--- config.mk ---
export PLATFORM = asap7
export DESIGN_NAME = writeback_stage
export DESIGN_NICKNAME = d
export VERILOG_FILES = /design/src/rtl/writeback_stage.sv
export SDC_FILE = /design/constraint.sdc
export NUM_CORES = 1
export LEC_CHECK = 0
export ABC_AREA = 1
export BUFFER_PORTS_ARGS = -buffer_cell BUFx2_ASAP7_75t_R
export CORE_MARGIN = 1
export CORE_UTILIZATION = 51
export CORNER = WC
export CTS_CLUSTER_DIAMETER = 8
export DETAILED_ROUTE_END_ITERATION = 12
export PLACE_DENSITY = 0.71
export SETUP_SLACK_MARGIN = 10.0
export SYNTH_ARGS = -nofsm -noshare
export SYNTH_HDL_FRONTEND = slang
export SYNTH_SLANG_ARGS = --single-unit
--- constraint.sdc ---
# times in ps, capacitances in fF
create_clock -name clk_i -period 1125 [get_ports clk_i]
set_input_delay 168.75 -clock clk_i [delete_from_list [all_inputs] [get_ports clk_i]]
set_output_delay 168.75 -clock clk_i [all_outputs]
set_load 2 [all_outputs]
--- src/rtl/writeback_stage.sv ---
// rtl/writeback_stage.sv - commit stage: register file, NZCV flags and load/store port (optional WB_FORWARDING_EN bypass)
module writeback_stage #(
  parameter int DATA_W  = 32,
  parameter int REG_CNT = 16,
  parameter int ADDR_W  = 16,
  localparam int IDX_W  = (REG_CNT > 1) ? $clog2(REG_CNT) : 1
) (
  input  logic              clk_i,
  input  logic              reset_i,
  input  logic              in_valid_i,
  output logic              in_ready_o,
  input  logic [3:0]        op_code_i,
  input  logic [IDX_W-1:0]  dest_i,
  input  logic [DATA_W-1:0] result_i,
  input  logic [DATA_W-1:0] store_data_i,
  input  logic              reg_write_i,
  input  logic [3:0]        flags_in_i,
  input  logic              flags_update_i,
  input  logic [IDX_W-1:0]  rd_addr_a_i,
  input  logic [IDX_W-1:0]  rd_addr_b_i,
  output logic [DATA_W-1:0] rd_data_a_o,
  output logic [DATA_W-1:0] rd_data_b_o,
  output logic [3:0]        flags_out_o,
  output logic              mem_req_o,
  output logic              mem_we_o,
  output logic [ADDR_W-1:0] mem_addr_o,
  output logic [DATA_W-1:0] mem_wdata_o,
  input  logic              mem_ack_i,
  input  logic [DATA_W-1:0] mem_rdata_i
);

  typedef enum logic {S_IDLE, S_MEM} state_t;

  state_t              state_q, state_d;
  logic [DATA_W-1:0]   regs_q [REG_CNT];
  logic [3:0]          flags_q;
  logic                mem_req_q;
  logic                mem_we_q;
  logic [ADDR_W-1:0]   mem_addr_q;
  logic [DATA_W-1:0]   mem_wdata_q;
  logic [IDX_W-1:0]    mem_dest_q;

  logic                is_mem_op;
  logic                op_writes;
  logic                flag_op;
  logic                wr_en;
  logic [IDX_W-1:0]    wr_idx;
  logic [DATA_W-1:0]   wr_data;
  logic                flags_wr;
  logic                mem_load;

  // Loads and stores leave for the memory port; compare, store and 1111 never write a register
  assign is_mem_op = (op_code_i == 4'b1101) || (op_code_i == 4'b1110);
  assign op_writes = !(op_code_i inside {4'b1011, 4'b1101, 4'b1110, 4'b1111});
  assign flag_op   = op_code_i inside {4'b0000, 4'b0001, 4'b0010, 4'b1000,
                                       4'b1001, 4'b1010, 4'b1011};

  function automatic logic idx_ok(input logic [IDX_W-1:0] idx);
    return ({1'b0, idx} < (IDX_W+1)'(REG_CNT));
  endfunction

  // Next state plus the single register-file write port and flag commit for this edge
  always_comb begin
    state_d  = state_q;
    wr_en    = 1'b0;
    wr_idx   = dest_i;
    wr_data  = result_i;
    flags_wr = 1'b0;
    mem_load = 1'b0;
    case (state_q)
      S_IDLE: begin
        if (in_valid_i) begin
          flags_wr = flags_update_i & flag_op;
          if (is_mem_op) begin
            state_d  = S_MEM;
            mem_load = 1'b1;
          end else begin
            wr_en = reg_write_i & op_writes;
          end
        end
      end
      S_MEM: begin
        if (mem_ack_i) begin
          state_d = S_IDLE;
          wr_idx  = mem_dest_q;
          wr_data = mem_rdata_i;
          wr_en   = ~mem_we_q;
        end
      end
      default: state_d = S_IDLE;
    endcase
    // Reset wins over any commit; out-of-range destinations are dropped
    if (reset_i || !idx_ok(wr_idx)) begin
      wr_en = 1'b0;
    end
    if (reset_i) begin
      flags_wr = 1'b0;
      mem_load = 1'b0;
    end
  end

  // FSM state register
  always_ff @(posedge clk_i) begin
    if (reset_i) begin
      state_q <= S_IDLE;
    end else begin
      state_q <= state_d;
    end
  end

  // Architectural register file
  always_ff @(posedge clk_i) begin
    if (reset_i) begin
      for (int i = 0; i < REG_CNT; i++) begin
        regs_q[i] <= '0;
      end
    end else if (wr_en) begin
      regs_q[wr_idx] <= wr_data;
    end
  end

  // Committed NZCV flags
  always_ff @(posedge clk_i) begin
    if (reset_i) begin
      flags_q <= 4'b0000;
    end else if (flags_wr) begin
      flags_q <= flags_in_i;
    end
  end

  // Memory request: captured at accept and held stable until the ack edge
  always_ff @(posedge clk_i) begin
    if (reset_i) begin
      mem_req_q   <= 1'b0;
      mem_we_q    <= 1'b0;
      mem_addr_q  <= '0;
      mem_wdata_q <= '0;
      mem_dest_q  <= '0;
    end else if (mem_load) begin
      mem_req_q   <= 1'b1;
      mem_we_q    <= (op_code_i == 4'b1110);
      mem_addr_q  <= result_i[ADDR_W-1:0];
      mem_wdata_q <= store_data_i;
      mem_dest_q  <= dest_i;
    end else if (state_q == S_MEM && mem_ack_i) begin
      mem_req_q <= 1'b0;
    end
  end

  // Combinational read ports and flags, optionally bypassing the commit in flight
  always_comb begin
    rd_data_a_o = idx_ok(rd_addr_a_i) ? regs_q[rd_addr_a_i] : '0;
    rd_data_b_o = idx_ok(rd_addr_b_i) ? regs_q[rd_addr_b_i] : '0;
    flags_out_o = flags_q;
`ifdef WB_FORWARDING_EN
    if (wr_en && wr_idx == rd_addr_a_i) begin
      rd_data_a_o = wr_data;
    end
    if (wr_en && wr_idx == rd_addr_b_i) begin
      rd_data_b_o = wr_data;
    end
    if (flags_wr) begin
      flags_out_o = flags_in_i;
    end
`endif
  end

  assign in_ready_o  = (state_q == S_IDLE);
  assign mem_req_o   = mem_req_q;
  assign mem_we_o    = mem_we_q;
  assign mem_addr_o  = mem_addr_q;
  assign mem_wdata_o = mem_wdata_q;

endmodule

* Yosys cells after proc, flatten, opt, wreduce, memory -nomap -nowiden
Memories as Yosys holds them, arrays and structs flattened.
Cells that the tools add are included.
** Word-level totals
- Memories kept :: 1
- Latch bits :: 0
- Logic and storage cells :: 57
- Register bits :: 59
- ROM bits :: 0
- Output and inout port bits :: 119
- RAM bits :: 512
** Memories
- regs_q :: words 16, width 32, rd ports 2, clocked after Yosys merged registers in 0, write ports 16, RTL line 35 : logic [DATA_W-1:0] regs_q [REG_CNT];
** Operators by class
- $add $sub $neg :: 0
- Eq/ne operators :: 9
- Shifts and indexed selects :: 0
- Muxes and demuxes :: 28
- Multiply operators :: 0
- Bitwise logic cells :: 4
- Magnitude comparators :: 0
- Reduce and logical (&&, ||, !) cells :: 8
- Div/mod/pow operators :: 0
** Operators by type and width (number)
- 32-bit 2-to-1 mux :: 3
- 32-bit OR reduction :: 1
- 4-bit == test, second input constant :: 7
- 1-bit 2-to-1 mux :: 20
- 4-bit 2-to-1 mux :: 3
- 7-bit nonzero test :: 1
- 4-bit by 1-bit == test with 1-bit output, second input constant :: 1
- 4-bit by 2-bit == test with 1-bit output, second input constant :: 1
- 4-bit logical NOT :: 1
- 1-bit case mux with 2 select lines :: 2
- 4-bit nonzero test :: 1
- 1-bit AND :: 2
- 1-bit NOT :: 2
- 2-bit nonzero test :: 1
- 1-bit logical AND :: 1
- 1-bit logical NOT :: 1
- 1-bit logical OR :: 1

* Logic depth before layout (Yosys ltp)
Gate-level depths: netlist (run 1).
- Word-level depth :: 13
- Gate-level depth with buffers :: 10
- Depth with buffers taken out :: 8

* Worst setup path after synthesis (run 1)
Ideal clock, no wire load.
- Path type :: input -> output
- From :: input rd_addr_b_i[1]
- To :: output rd_data_b_o[28]
- Buffers on the path :: 3
- Data arrival time :: 485.4 ps
- Setup slack :: 470.9 ps
- Stages :: 9
- Cell sequence :: BUFx2 > INVx1 > BUFx2 > BUFx2 > AO21x1 > AO21x1 > AOI21x1 > OAI21x1 > OAI21x1
** On the way
- Longest elaborated chain between the ends :: 1
** RTL lines
- from (decl) :: RTL line 20 : input logic [IDX_W-1:0] rd_addr_b_i,
- memory read 16 x 32 bit
- to (decl) :: RTL line 22 : output logic [DATA_W-1:0] rd_data_b_o,
No other way between the ends.

* Worst setup path in the final report (run 1)
- From :: input rd_addr_a_i[0]
- To :: output rd_data_a_o[20]
** On the way
- Longest elaborated chain between the ends :: 1
** RTL lines
- from (decl) :: RTL line 19 : input logic [IDX_W-1:0] rd_addr_a_i,
- memory read 16 x 32 bit
- to (decl) :: RTL line 21 : output logic [DATA_W-1:0] rd_data_a_o,
No other way between the ends.

==> results of run 1 <==
-- area by class of cell --
cell class                      instances  share of cell area
Clock inverter                         24             0.01132
Clock buffer                           55             0.02970
Sequential cell                       571              0.3034
Multi-Input combinational cell       2860              0.5806
Tap cell                              296             0.01573
Inverter                               93            0.008208
Timing Repair Buffer                  348             0.05113
-- worst reg2reg max path, stage delays in order, from the launching register on --
cell,delay (ps)
DFFHQNx1_ASAP7_75t_R,171
INVx3_ASAP7_75t_R,84
NAND2x2_ASAP7_75t_R,99
OAI21x1_ASAP7_75t_R,71
NAND2x2_ASAP7_75t_R,69
INVx2_ASAP7_75t_R,38
NAND2x1_ASAP7_75t_R,26
OAI21x1_ASAP7_75t_R,76
BUFx2_ASAP7_75t_R,129
OAI21x1_ASAP7_75t_R,43
-- through the flow --
| stage | area (um^2) | util |
|---|---|---|
| 2_1_floorplan | 528.0 | - |
| 3_3_place_gp | 526.4 | 0.5142 |
| 3_5_place_dp | 526.4 | 0.5142 |
| 4_1_cts | 548.9 | 0.5362 |
| 5_1_grt | 548.9 | 0.5362 |
| 6_report | 548.9 | 0.5362 |
-- per-layer routing --
layer	GRT usage	up-vias
M6	0	0
M7	0	-
M2	0.3595	22070
M4	0.05118	233
M1	-	13850
M5	0.01746	6
M3	0.2929	3257
-- power by group --
| group | leakage, nW | internal (W) | switching, W |
|---|---|---|---|
| Clock | 415 | 0.000257 | 0.000211 |
| Combinational | 4590 | 0.0000744 | 0.000136 |
| Sequential | 1440 | 0.000482 | 0.00000390 |
| Total | 6440 | 0.000814 | 0.000351 |
-- cells in the mapped netlist --
cell,instances,share of area
AO21x1_ASAP7_75t_R,1004,0.17
OAI21x1_ASAP7_75t_R,678,0.15
DFFHQNx1_ASAP7_75t_R,571,0.32
NAND3x1_ASAP7_75t_R,485,0.15
BUFx2_ASAP7_75t_R,308,0.043
OA21x2_ASAP7_75t_R,198,0.038
AND2x2_ASAP7_75t_R,121,0.020
NAND2x1_ASAP7_75t_R,112,0.019
AOI21x1_ASAP7_75t_R,92,0.020
INVx1_ASAP7_75t_R,90,0.0075
BUFx3_ASAP7_75t_R,89,0.015
AND3x1_ASAP7_75t_R,86,0.014
BUFx6f_ASAP7_75t_R,41,0.011
NAND3x2_ASAP7_75t_R,29,0.016
NOR2x1_ASAP7_75t_R,27,0.0045
NOR2x2_ASAP7_75t_R,16,0.0044
BUFx4f_ASAP7_75t_R,10,0.0022
NAND2x2_ASAP7_75t_R,9,0.0025
BUFx4_ASAP7_75t_R,4,0.00077
BUFx12f_ASAP7_75t_R,3,0.0015
BUFx5_ASAP7_75t_R,3,0.00066
INVx3_ASAP7_75t_R,2,0.00028
INVx2_ASAP7_75t_R,1,0.00011
NOR3x1_ASAP7_75t_R,1,0.00030
OA211x2_ASAP7_75t_R,1,0.00022
OR4x1_ASAP7_75t_R,1,0.00019
-- flip-flops by register name, summed over array words and instances, names as in the netlist --
register and flops:
state_q 1, mem_we_o 1, mem_addr_o 16, regs_q 512, mem_req_o 1, flags_out_o 4, mem_wdata_o 32, mem_dest_q 4
-- worst paths after layout --
check / startpoint / end / slack (ps) / cells past startpoint
setup / recovery: rd_addr_a_i[0] / rd_data_a_o[20] / 206 / 9
hold / removal: result_i[2] / mem_addr_o[2]$_SDFFE_PP0P_ / 52 / 3
setup reg to reg: state_q$_SDFF_PP0_ / regs_q[0][27]$_SDFFCE_PN0P_ / 282 / 9
hold reg to reg: regs_q[12][31]$_SDFFCE_PN0P_ / regs_q[12][31]$_SDFFCE_PN0P_ / 80 / 1
-- kinds of logic (layout without fill, tap and decap cells) --
| logic type | Yosys count | count (layout) | synth area share |
|---|---|---|---|
| DFF | 571 | 571 | 0.3154 |
| buffers and inverters | 551 | 520 | 0.08158 |
| AOI/OAI and AO/OA | 1973 | 1973 | 0.3750 |
| and+or+nand+nor | 887 | 887 | 0.2281 |
==> run summary, run 1 <==
Status
• result of the run: completed

Flow run
• number of max-cap violations: 0

Finish
• footprint of the multi-input gates: 318.7 um^2
• antenna diode count: 0
• Reg area: 166.5 um^2
• fin cells: 4247
• Final #Nets: 4040
• Area Growth Syn to Fin: 3.963%
• leading cell type in the layout, fill and taps excluded: AO21x1_ASAP7_75t_R
• fraction of layout instances using a drive strength above 1: 0.2108
• commonest cells after routing, fill and taps aside: AO21x1_ASAP7_75t_R, OAI21x1_ASAP7_75t_R, DFFHQNx1_ASAP7_75t_R, NAND3x1_ASAP7_75t_R, BUFx2_ASAP7_75t_R
• number of filler instances in the final layout: 5234

GRT
• pin count of the biggest net entering global routing: 91
• total grt overflow: 0
• global-route wire length before repair: 21240 um
• number of global-route vias before repair: 34010
• aggregate global-route resource usage: 0.1478

Clock network
• number of H-tree branching levels: 2
• CTS Buf Count: 44
• CTS tree: built
• Sink Count: 571
• clock network latency to the later pin of the worst-skew pair: 146 ps
• number of setup buffers added after CTS: 0
• number of buffers on the longest clock path: 3
• hold-fix buffer count after cts: 0
• clock root buffer: BUFx8_ASAP7_75t_R
• clock slew seen by the registers of the worst setup and hold paths: 24 ps
• Resized cells post-CTS: 0

Timing
• final worst-path cycle share: 0.8173
• headroom to the max-slew limit: 0.09428
• least setup slack across all paths after layout: 205.6 ps
• final worst path period need: 919.4 ps
• maximum achievable frequency: 1088 MHz
• worst hold margin: 52.46 ps
• measured slew at the worst slew-check pin: 289.8 ps
• clock tree skew after final layout: 15.86 ps
• final hold vios: 0
• count of endpoints failing setup in the final report: 0
• final count of pins violating max slew: 0
• unrepaired setup endpoints after global routing: false
• setup total negative slack: 0 ps

Synth
• sequential area share after synthesis: 0.3154
• total of warnings raised by yosys: 1
• synth unique cells: 26
• net count after synthesis: 4104
• post-synthesis instance total: 3982
• flops & latches, synth: 571
• Cell Area, Synth: 528.0 um^2
• post-synthesis area per instance: 0.1326 um^2

Floorplan
• number of I/O pins: 241
• Site Rows: 118
• placeable core region: 1024 um^2
• Initial Utilization: 0.5158
• DIE WIDTH: 34.17 um
• vertical extent of the die: 34.17 um
• full die area: 1168 um^2

Worst setup path
• critical path peak fanout: 65
• CP required: 956 ps
• startpoint types: primary input
• CP top delay family: buffers and inverters
• Worst Setup Path Type: in -> out
• Critical Path, Cell by Cell: BUFx8 > INVx4 > BUFx6f > AO21x1 > OA21x2 > AOI21x1 > OAI21x1 > OAI21x1 > BUFx2
• longest individual stage delay on the worst path: 117 ps
• most used cell along the critical path: OAI21x1_ASAP7_75t_R
• crit path DAT: 751 ps
• endpoint type of the worst setup path: output port
• worst path bufs/invs: 4
• cell with the largest stage delay on the worst path: INVx4_ASAP7_75t_R

Routing
• highest metal layer with signal wires: M6
• violation count after the first detailed-routing iteration: 779
• DR pass1 iterations: 5
• Routed M2 length: 5190 um
• via count normalized by instance count: 9.280
• DR WL M4: 2322 um
• sum of M3 wire segment lengths after detailed routing: 6936 um
• residual DRC count: 0
• detailed-route wire length per cell: 3.459 um
• number of antenna-violating nets in the routed design: 0
• total via count in the routed design: 39410
• wirelength, routed: 14690 um

Power and ir drop
• power density over the cells: 2134 nW/um^2
• leakage power total: 6441 nW
• Total Power Consumption: 0.001172 W
• worst supply voltage drop on vdd: 1299 uV

Placed design
• placer's final routability congestion estimate: 0.5782
• number of cells after detailed placement: 4168
• quantity of I/O buffers inserted on ports: 240
• placed wire-length estimate after detailed placement: 8912 um
• pre-CTS setup slack: 263.3 ps

Worst hold path
• path category of the worst min-delay check: in -> reg

(Power assumes the default switching activity.)
==> inputs of run 2 (changes only) <==
--- a/config.mk
+++ b/config.mk
@@ -5,14 +5,14 @@
 export SDC_FILE = /design/constraint.sdc
 export NUM_CORES = 1
 export LEC_CHECK = 0
-export ABC_AREA = 1
+export ABC_AREA = 0
 export BUFFER_PORTS_ARGS = -buffer_cell BUFx2_ASAP7_75t_R
 export CORE_MARGIN = 1
 export CORE_UTILIZATION = 51
 export CORNER = WC
 export CTS_CLUSTER_DIAMETER = 8
 export DETAILED_ROUTE_END_ITERATION = 12
-export PLACE_DENSITY = 0.71
+export PLACE_DENSITY = 0.73
 export SETUP_SLACK_MARGIN = 10.0
 export SYNTH_ARGS = -nofsm -noshare
 export SYNTH_HDL_FRONTEND = slang
==> constraint.sdc (replaced) <==
# times in ps, capacitances in fF
create_clock -name clk_i -period 820 [get_ports clk_i]
set_input_delay 123 -clock clk_i [delete_from_list [all_inputs] [get_ports clk_i]]
set_output_delay 123 -clock clk_i [all_outputs]
set_load 2 [all_outputs]
==> run summary, run 2 <==
Synth
• total of warnings raised by yosys: 1, unchanged
• sequential area share after synthesis: 0.3193, was 0.3154
• net count after synthesis: 4398, was 4104
• most common cell in the synthesized netlist: DFFHQNx1_ASAP7_75t_R, was AO21x1_ASAP7_75t_R
• post-synthesis instance total: 4276, was 3982
• arithmetic-cell share of the synthesized area counting full adders, half adders and majority gates: 0.0002517, was 0
• dominant combinational cell family by area after synthesis: compound AO/OA/AOI/OAI gates, unchanged
• Post-synth top cells: DFFHQNx1_ASAP7_75t_R, OA21x2_ASAP7_75t_R, OA211x2_ASAP7_75t_R, AO21x1_ASAP7_75t_R, BUFx2_ASAP7_75t_R, was AO21x1_ASAP7_75t_R, OAI21x1_ASAP7_75t_R, DFFHQNx1_ASAP7_75t_R, NAND3x1_ASAP7_75t_R, BUFx2_ASAP7_75t_R
• post-synthesis area per instance: 0.1219 um^2, was 0.1326 um^2
• Compound-Gate Fraction of Synth Area: 0.4231, was 0.3750
• Most used DFF post-synth: DFFHQNx1_ASAP7_75t_R, unchanged
• Cell Area, Synth: 521.4 um^2, was 528.0 um^2
• cell taking the most area after synthesis: DFFHQNx1_ASAP7_75t_R, unchanged
• area share of xor/xnor cells in the synthesized design: 0.0003076, was 0
• flops & latches, synth: 571, unchanged
• synthesized-area fraction occupied by and/or/nand/nor cells: 0.1440, was 0.2281
• synth unique cells: 30, was 26
• Post-synth ARST share: 0, unchanged
• largest cells by area after synthesis: DFFHQNx1_ASAP7_75t_R, OAI22x1_ASAP7_75t_R, OA211x2_ASAP7_75t_R, was DFFHQNx1_ASAP7_75t_R, AO21x1_ASAP7_75t_R, OAI21x1_ASAP7_75t_R
• Synth top area share: 0.3193, was 0.3154

Floorplan
• placeable core region: 1017 um^2, was 1024 um^2
• Site Rows: 118, unchanged
• Initial Utilization: 0.5128, was 0.5158
• number of I/O pins: 241, unchanged
• vertical extent of the die: 33.97 um, was 34.17 um
• full die area: 1154 um^2, was 1168 um^2
• DIE WIDTH: 33.97 um, was 34.17 um

Status
• result of the run: completed, unchanged

Timing
• headroom to the max-slew limit: 0.02568, was 0.09428
• final worst-path cycle share: 0.9365
• unrepaired setup endpoints after global routing: false, unchanged
• final hold vios: 0, unchanged
• final worst path period need: 768.0 ps
• maximum achievable frequency: 1302 MHz
• clock tree skew after final layout: 13.86 ps, was 15.86 ps
• setup total negative slack: 0 ps, unchanged
• final count of pins violating max slew: 0, unchanged
• measured slew at the worst slew-check pin: 311.8 ps, was 289.8 ps
• count of endpoints failing setup in the final report: 0, unchanged

GRT
• pin count of the biggest net entering global routing: 97, was 91
• global-route wire length before repair: 21950 um, was 21240 um
• aggregate global-route resource usage: 0.1532, was 0.1478
• number of global-route vias before repair: 35650, was 34010
• total grt overflow: 0, unchanged

Clock network
• clock root buffer: BUFx8_ASAP7_75t_R, unchanged
• CTS tree: built, unchanged
• clock network latency to the later pin of the worst-skew pair: 142 ps, was 146 ps
• number of H-tree branching levels: 2, unchanged
• hold-fix buffer count after cts: 0, unchanged
• Resized cells post-CTS: 0, unchanged
• clock slew seen by the registers of the worst setup and hold paths: 20 ps, was 24 ps
• number of buffers on the longest clock path: 3, unchanged
• number of setup buffers added after CTS: 0, unchanged
• CTS Buf Count: 44, unchanged
• Sink Count: 571, unchanged

Routing
• DR pass1 iterations: 4, was 5
• residual DRC count: 0, unchanged
• wirelength, routed: 15360 um, was 14690 um
• number of antenna-violating nets in the routed design: 0, unchanged
• via count normalized by instance count: 9.589, was 9.280
• detailed-route wire length per cell: 3.452 um, was 3.459 um
• total via count in the routed design: 42670, was 39410
• violation count after the first detailed-routing iteration: 1183, was 779

Placed design
• placer's final routability congestion estimate: 0.6040, was 0.5782
• placed wire-length estimate after detailed placement: 9285 um, was 8912 um
• quantity of I/O buffers inserted on ports: 240, unchanged

Worst setup path
• critical path peak fanout: 45, was 65
• startpoint types: primary input, unchanged
• Worst Setup Path Type: in -> out, unchanged
• CP required: 697 ps, was 956 ps
• crit path DAT: 645 ps, was 751 ps
• endpoint type of the worst setup path: output port, unchanged

Worst hold path
• path category of the worst min-delay check: in -> reg, unchanged

Finish
• Area Growth Syn to Fin: 3.277%, was 3.963%
• antenna diode count: 0, unchanged
• core occupancy in the finished layout: 0.5296, was 0.5362
• number of filler instances in the final layout: 5141, was 5234
• max FFs per register: 512, unchanged
• commonest cells after routing, fill and taps aside: DFFHQNx1_ASAP7_75t_R, OA21x2_ASAP7_75t_R, OA211x2_ASAP7_75t_R, AO21x1_ASAP7_75t_R, OAI22x1_ASAP7_75t_R, was AO21x1_ASAP7_75t_R, OAI21x1_ASAP7_75t_R, DFFHQNx1_ASAP7_75t_R, NAND3x1_ASAP7_75t_R, BUFx2_ASAP7_75t_R
• Reg area: 166.5 um^2, unchanged
• Most flops, register: regs_q, unchanged
• Final #Nets: 4242, was 4040
• leading cell type in the layout, fill and taps excluded: DFFHQNx1_ASAP7_75t_R, was AO21x1_ASAP7_75t_R
• fraction of layout instances using a drive strength above 1: 0.3633, was 0.2108
• footprint of the multi-input gates: 296.2 um^2, was 318.7 um^2

Power and ir drop
• power density over the cells: 2914 nW/um^2, was 2134 nW/um^2
• leakage power total: 7178 nW, was 6441 nW
• worst supply voltage drop on vdd: 1941 uV, was 1299 uV

Flow run
• number of max-cap violations: 0, unchanged

-- run 2: cell count changes after synthesis, sizes merged, moves of 278 or more --
cell,previous run,this run
OAI21,678,0
AO21,1004,476
NAND3,514,0
OA211,1,504
OAI22,0,416
OA21,198,513
NAND2,121,399
-- run 2: layer usage --
metal  vias to the layer above  track usage  wire, um
M1                       14940            -         -
M6                           2            0         5
M3                        3877       0.3024      7225
M7                           -            0         1
M5                          14      0.01822       270
M2                       23570       0.3701      5212
M4                         273      0.05675      2646
-- run 2: critical path, cell delays in order --
cell and delay [ps]:
BUFx8_ASAP7_75t_R 47, INVx2_ASAP7_75t_R 117, BUFx6f_ASAP7_75t_R 74, OA211x2_ASAP7_75t_R 64
OR3x1_ASAP7_75t_R 45, OA211x2_ASAP7_75t_R 54, AO21x1_ASAP7_75t_R 46, BUFx2_ASAP7_75t_R 41
-- run 2: through the flow --
stage,setup slack (ps),hold WS (ps),instance area (um^2),power [W],instances
after floorplan,248.8,94.49,521.4,0.0009066,4276
after global placement,86.46,97.79,516.3,0.0009502,4370
after detailed placement,80.36,96.58,516.3,0.0009514,4370
after CTS,80.44,20.37,538.5,0.001563,4450
after global routing,53.54,15.31,538.5,0.001595,4450
final,52.04,28.61,538.5,0.001569,4450
-- run 2: path summary, 6_finish.rpt --
path	from	endpoint	slack, ps	depth (start not counted)
hold / removal	op_code_i[1]	mem_we_o$_SDFFE_PP0P_	29	3
setup reg to reg	state_q$_SDFF_PP0_	regs_q[6][3]$_SDFFCE_PN0P_	186	7
hold reg to reg	mem_req_o$_SDFFE_PP0P_	mem_req_o$_SDFFE_PP0P_	101	2
setup / recovery	rd_addr_b_i[1]	rd_data_b_o[7]	52	8
-- run 2: power breakdown --
part           switching (W)  leakage [nW]  internal [W]  total [W]
combinational       0.000155          5330     0.0000996   0.000259
clock               0.000290           405      0.000345   0.000635
sequential        0.00000757          1440      0.000666   0.000675
-- run 2: layout make-up --
class | instances | share of cell area
Clock buffer | 57 | 0.02984
Sequential cell | 571 | 0.3092
Inverter | 332 | 0.02743
Timing Repair Buffer | 361 | 0.05599
Tap cell | 296 | 0.01603
Multi-Input combinational cell | 2810 | 0.5501
Clock inverter | 23 | 0.01143
-- run 2: logic make-up after synthesis --
kind of cell / Yosys count
and+or+nand+nor: 844
xor gates and xnor gates: 1
adders and majority gates: 1
DFF: 571
AOI/OAI and AO/OA: 1964
buffers and inverters: 895
==> inputs of run 3 (changes only) <==
--- a/config.mk
+++ b/config.mk
@@ -5,7 +5,6 @@
 export SDC_FILE = /design/constraint.sdc
 export NUM_CORES = 1
 export LEC_CHECK = 0
-export ABC_AREA = 0
 export BUFFER_PORTS_ARGS = -buffer_cell BUFx2_ASAP7_75t_R
 export CORE_MARGIN = 1
 export CORE_UTILIZATION = 51
==> constraint.sdc (replaced) <==
# times in ps, capacitances in fF
create_clock -name clk_i -period 820 [get_ports clk_i]
set_input_delay 41 -clock clk_i [delete_from_list [all_inputs] [get_ports clk_i]]
set_output_delay 41 -clock clk_i [all_outputs]
set_load 2 [all_outputs]
==> run summary, run 3 (synthesis results as in run 2) <==
Worst setup path
• critical path peak fanout: 63, was 45
• Worst Setup Path Type: reg -> reg, was in -> out
• flop-to-flop setup slack: 106 ps, was 186 ps
• worst path bufs/invs: 4, unchanged
• endpoint type of the worst setup path: flip-flop, was output port
• crit path DAT: 844 ps, was 645 ps
• launch point of the critical path: state_q$_SDFF_PP0_, was rd_addr_b_i[1]
• endpoint of the most critical register-to-register path: regs_q[1][24]$_SDFFCE_PN0P_, was regs_q[6][3]$_SDFFCE_PN0P_
• startpoint types: flip-flop, was primary input
• number of cells on the worst reg-to-reg path: 8, was 7
• most used cell along the critical path: BUFx6f_ASAP7_75t_R, was OA211x2_ASAP7_75t_R
• cell with the largest stage delay on the worst path: BUFx3_ASAP7_75t_R, was INVx2_ASAP7_75t_R
• CP required: 950 ps, was 697 ps
• startpoint of the lowest-slack register-to-register path: state_q$_SDFF_PP0_, unchanged
• longest individual stage delay on the worst path: 112 ps, was 117 ps
• Critical Path, Cell by Cell: INVx2 > AND4x1 > AOI21x1 > BUFx6f > BUFx6f > BUFx3 > OAI22x1 > OA21x2, was BUFx8 > INVx2 > BUFx6f > OA211x2 > OR3x1 > OA211x2 > AO21x1 > BUFx2
• CP top delay family: buffers and inverters, unchanged

Power and ir drop
• worst supply voltage drop on vdd: 2077 uV, was 1941 uV
• power density over the cells: 2874 nW/um^2, was 2914 nW/um^2
• leakage power total: 7371 nW, was 7178 nW
• Total Power Consumption: 0.001576 W, was 0.001569 W

Timing
• worst hold margin: 6.640 ps, was 28.61 ps
• setup total negative slack: 0 ps, unchanged
• count of endpoints failing setup in the final report: 0, unchanged
• measured slew at the worst slew-check pin: 315.5 ps, was 311.8 ps
• final count of pins violating max slew: 0, unchanged
• maximum achievable frequency: 1400 MHz, was 1302 MHz
• unrepaired setup endpoints after global routing: false, unchanged
• clock tree skew after final layout: 15.97 ps, was 13.86 ps
• headroom to the max-slew limit: 0.01408, was 0.02568
• final hold vios: 0, unchanged
• final worst-path cycle share: 0.8709, was 0.9365
• final worst path period need: 714.2 ps, was 768.0 ps

Placed design
• placer's final routability congestion estimate: 0.5837, was 0.6040
• number of cells after detailed placement: 4347, was 4370
• placed wire-length estimate after detailed placement: 8961 um, was 9285 um
• quantity of I/O buffers inserted on ports: 240, unchanged

Status
• result of the run: completed, unchanged

Finish
• Final #Nets: 4391, was 4242
• max FFs per register: 512, unchanged
• commonest cells after routing, fill and taps aside: DFFHQNx1_ASAP7_75t_R, OA21x2_ASAP7_75t_R, OA211x2_ASAP7_75t_R, AO21x1_ASAP7_75t_R, BUFx2_ASAP7_75t_R, was DFFHQNx1_ASAP7_75t_R, OA21x2_ASAP7_75t_R, OA211x2_ASAP7_75t_R, AO21x1_ASAP7_75t_R, OAI22x1_ASAP7_75t_R
• Area Growth Syn to Fin: 5.154%, was 3.277%
• fin cells: 4599, was 4450
• Most flops, register: regs_q, unchanged
• leading cell type in the layout, fill and taps excluded: DFFHQNx1_ASAP7_75t_R, unchanged
• fraction of layout instances using a drive strength above 1: 0.3853, was 0.3633
• antenna diode count: 0, unchanged

Routing
• number of antenna-violating nets in the routed design: 0, unchanged
• DR WL M4: 2571 um, was 2646 um
• highest metal layer with signal wires: M6, was M7
• Routed M2 length: 5292 um, was 5212 um
• wirelength, routed: 15560 um, was 15360 um
• violation count after the first detailed-routing iteration: 992, was 1183
• via count normalized by instance count: 9.444, was 9.589
• sum of M3 wire segment lengths after detailed routing: 7379 um, was 7225 um
• residual DRC count: 0, unchanged
• DR pass1 iterations: 4, unchanged
• detailed-route wire length per cell: 3.382 um, was 3.452 um
• total via count in the routed design: 43430, was 42670

Floorplan
• Site Rows: 118, unchanged
• DIE WIDTH: 33.97 um, unchanged
• full die area: 1154 um^2, unchanged
• vertical extent of the die: 33.97 um, unchanged
• placeable core region: 1017 um^2, unchanged
• Initial Utilization: 0.5128, unchanged
• number of I/O pins: 241, unchanged

Clock network
• CTS tree: built, unchanged
• hold-fix buffer count after cts: 174, was 0
• number of buffers on the longest clock path: 3, unchanged
• number of H-tree branching levels: 2, unchanged
• clock network latency to the later pin of the worst-skew pair: 145 ps, was 142 ps
• clock slew seen by the registers of the worst setup and hold paths: 24 ps, was 20 ps
• Sink Count: 571, unchanged
• clock root buffer: BUFx8_ASAP7_75t_R, unchanged
• CTS Buf Count: 42, was 44
• number of setup buffers added after CTS: 0, unchanged

GRT
• total grt overflow: 0, unchanged
• number of global-route vias before repair: 36500, was 35650
• pin count of the biggest net entering global routing: 101, was 97
• aggregate global-route resource usage: 0.1547, was 0.1532
• global-route wire length before repair: 22290 um, was 21950 um

Worst hold path
• worst hold start: mem_ack_i, was op_code_i[1]
• path category of the worst min-delay check: in -> reg, unchanged
• Hold Path Depth: 4, was 3
• endpoint of the worst hold-timing path: state_q$_SDFF_PP0_, was mem_we_o$_SDFFE_PP0P_

Flow run
• number of max-cap violations: 0, unchanged

run 3: changes by cell type in the layout (fill, tap and decap cells not counted), sizes merged:
cell	previous run	this run
INV	339	340
CKINVDC	16	11
BUF	418	571
run 3: worst max-delay path by stage:
stage | slack, ps | cells after the start | endpoint
floorplan | 352 | 7 | regs_q[9][18]$_SDFFCE_PN0P_
global placement | 149 | 9 | regs_q[14][30]$_SDFFCE_PN0P_
detailed placement | 147 | 9 | regs_q[2][30]$_SDFFCE_PN0P_
CTS | 141 | 8 | regs_q[1][24]$_SDFFCE_PN0P_
global route | 89 | 8 | regs_q[2][30]$_SDFFCE_PN0P_
finish | 106 | 8 | regs_q[1][24]$_SDFFCE_PN0P_
run 3: report_power, final:
group | switching (W) | leakage [nW] | internal [W]
Combinational | 0.000158 | 5530 | 0.000107
Clock | 0.000278 | 403 | 0.000352
Sequential | 0.00000776 | 1440 | 0.000666
run 3: tightest hold or removal path, cell delays in order:
cell	delay (ps)
BUFx2_ASAP7_75t_R	19
BUFx2_ASAP7_75t_R	51
OA21x2_ASAP7_75t_R	46
NOR2x1_ASAP7_75t_R	12
run 3: area by class of cell:
| class | instances | area [um^2] |
|---|---|---|
| Sequential cell | 571 | 166.5 |
| Multi-Input combinational cell | 2810 | 296.2 |
| Fill cell | 4960 | 468.5 |
| Timing Repair Buffer | 512 | 40.93 |
| Inverter | 332 | 14.77 |
| Clock inverter | 19 | 4.607 |
| Clock buffer | 59 | 16.62 |
| Tap cell | 296 | 8.631 |
run 3: per-stage QoR:
stage          worst slack (ps)    util  area, um^2
6_report                  105.8  0.5392       548.3
2_1_floorplan             352.1       -       521.4
4_1_cts                   140.6  0.5392       548.3
3_3_place_gp              149.3  0.5058       514.3
5_1_grt                   89.47  0.5392       548.3
3_5_place_dp              146.9  0.5058       514.3
run 3: routing by layer:
metal,up-vias,GRT usage
M6,0,0.001654
M2,23880,0.3664
M5,8,0.01990
M1,15240,-
M3,3975,0.3105
M7,-,0
M4,334,0.05575
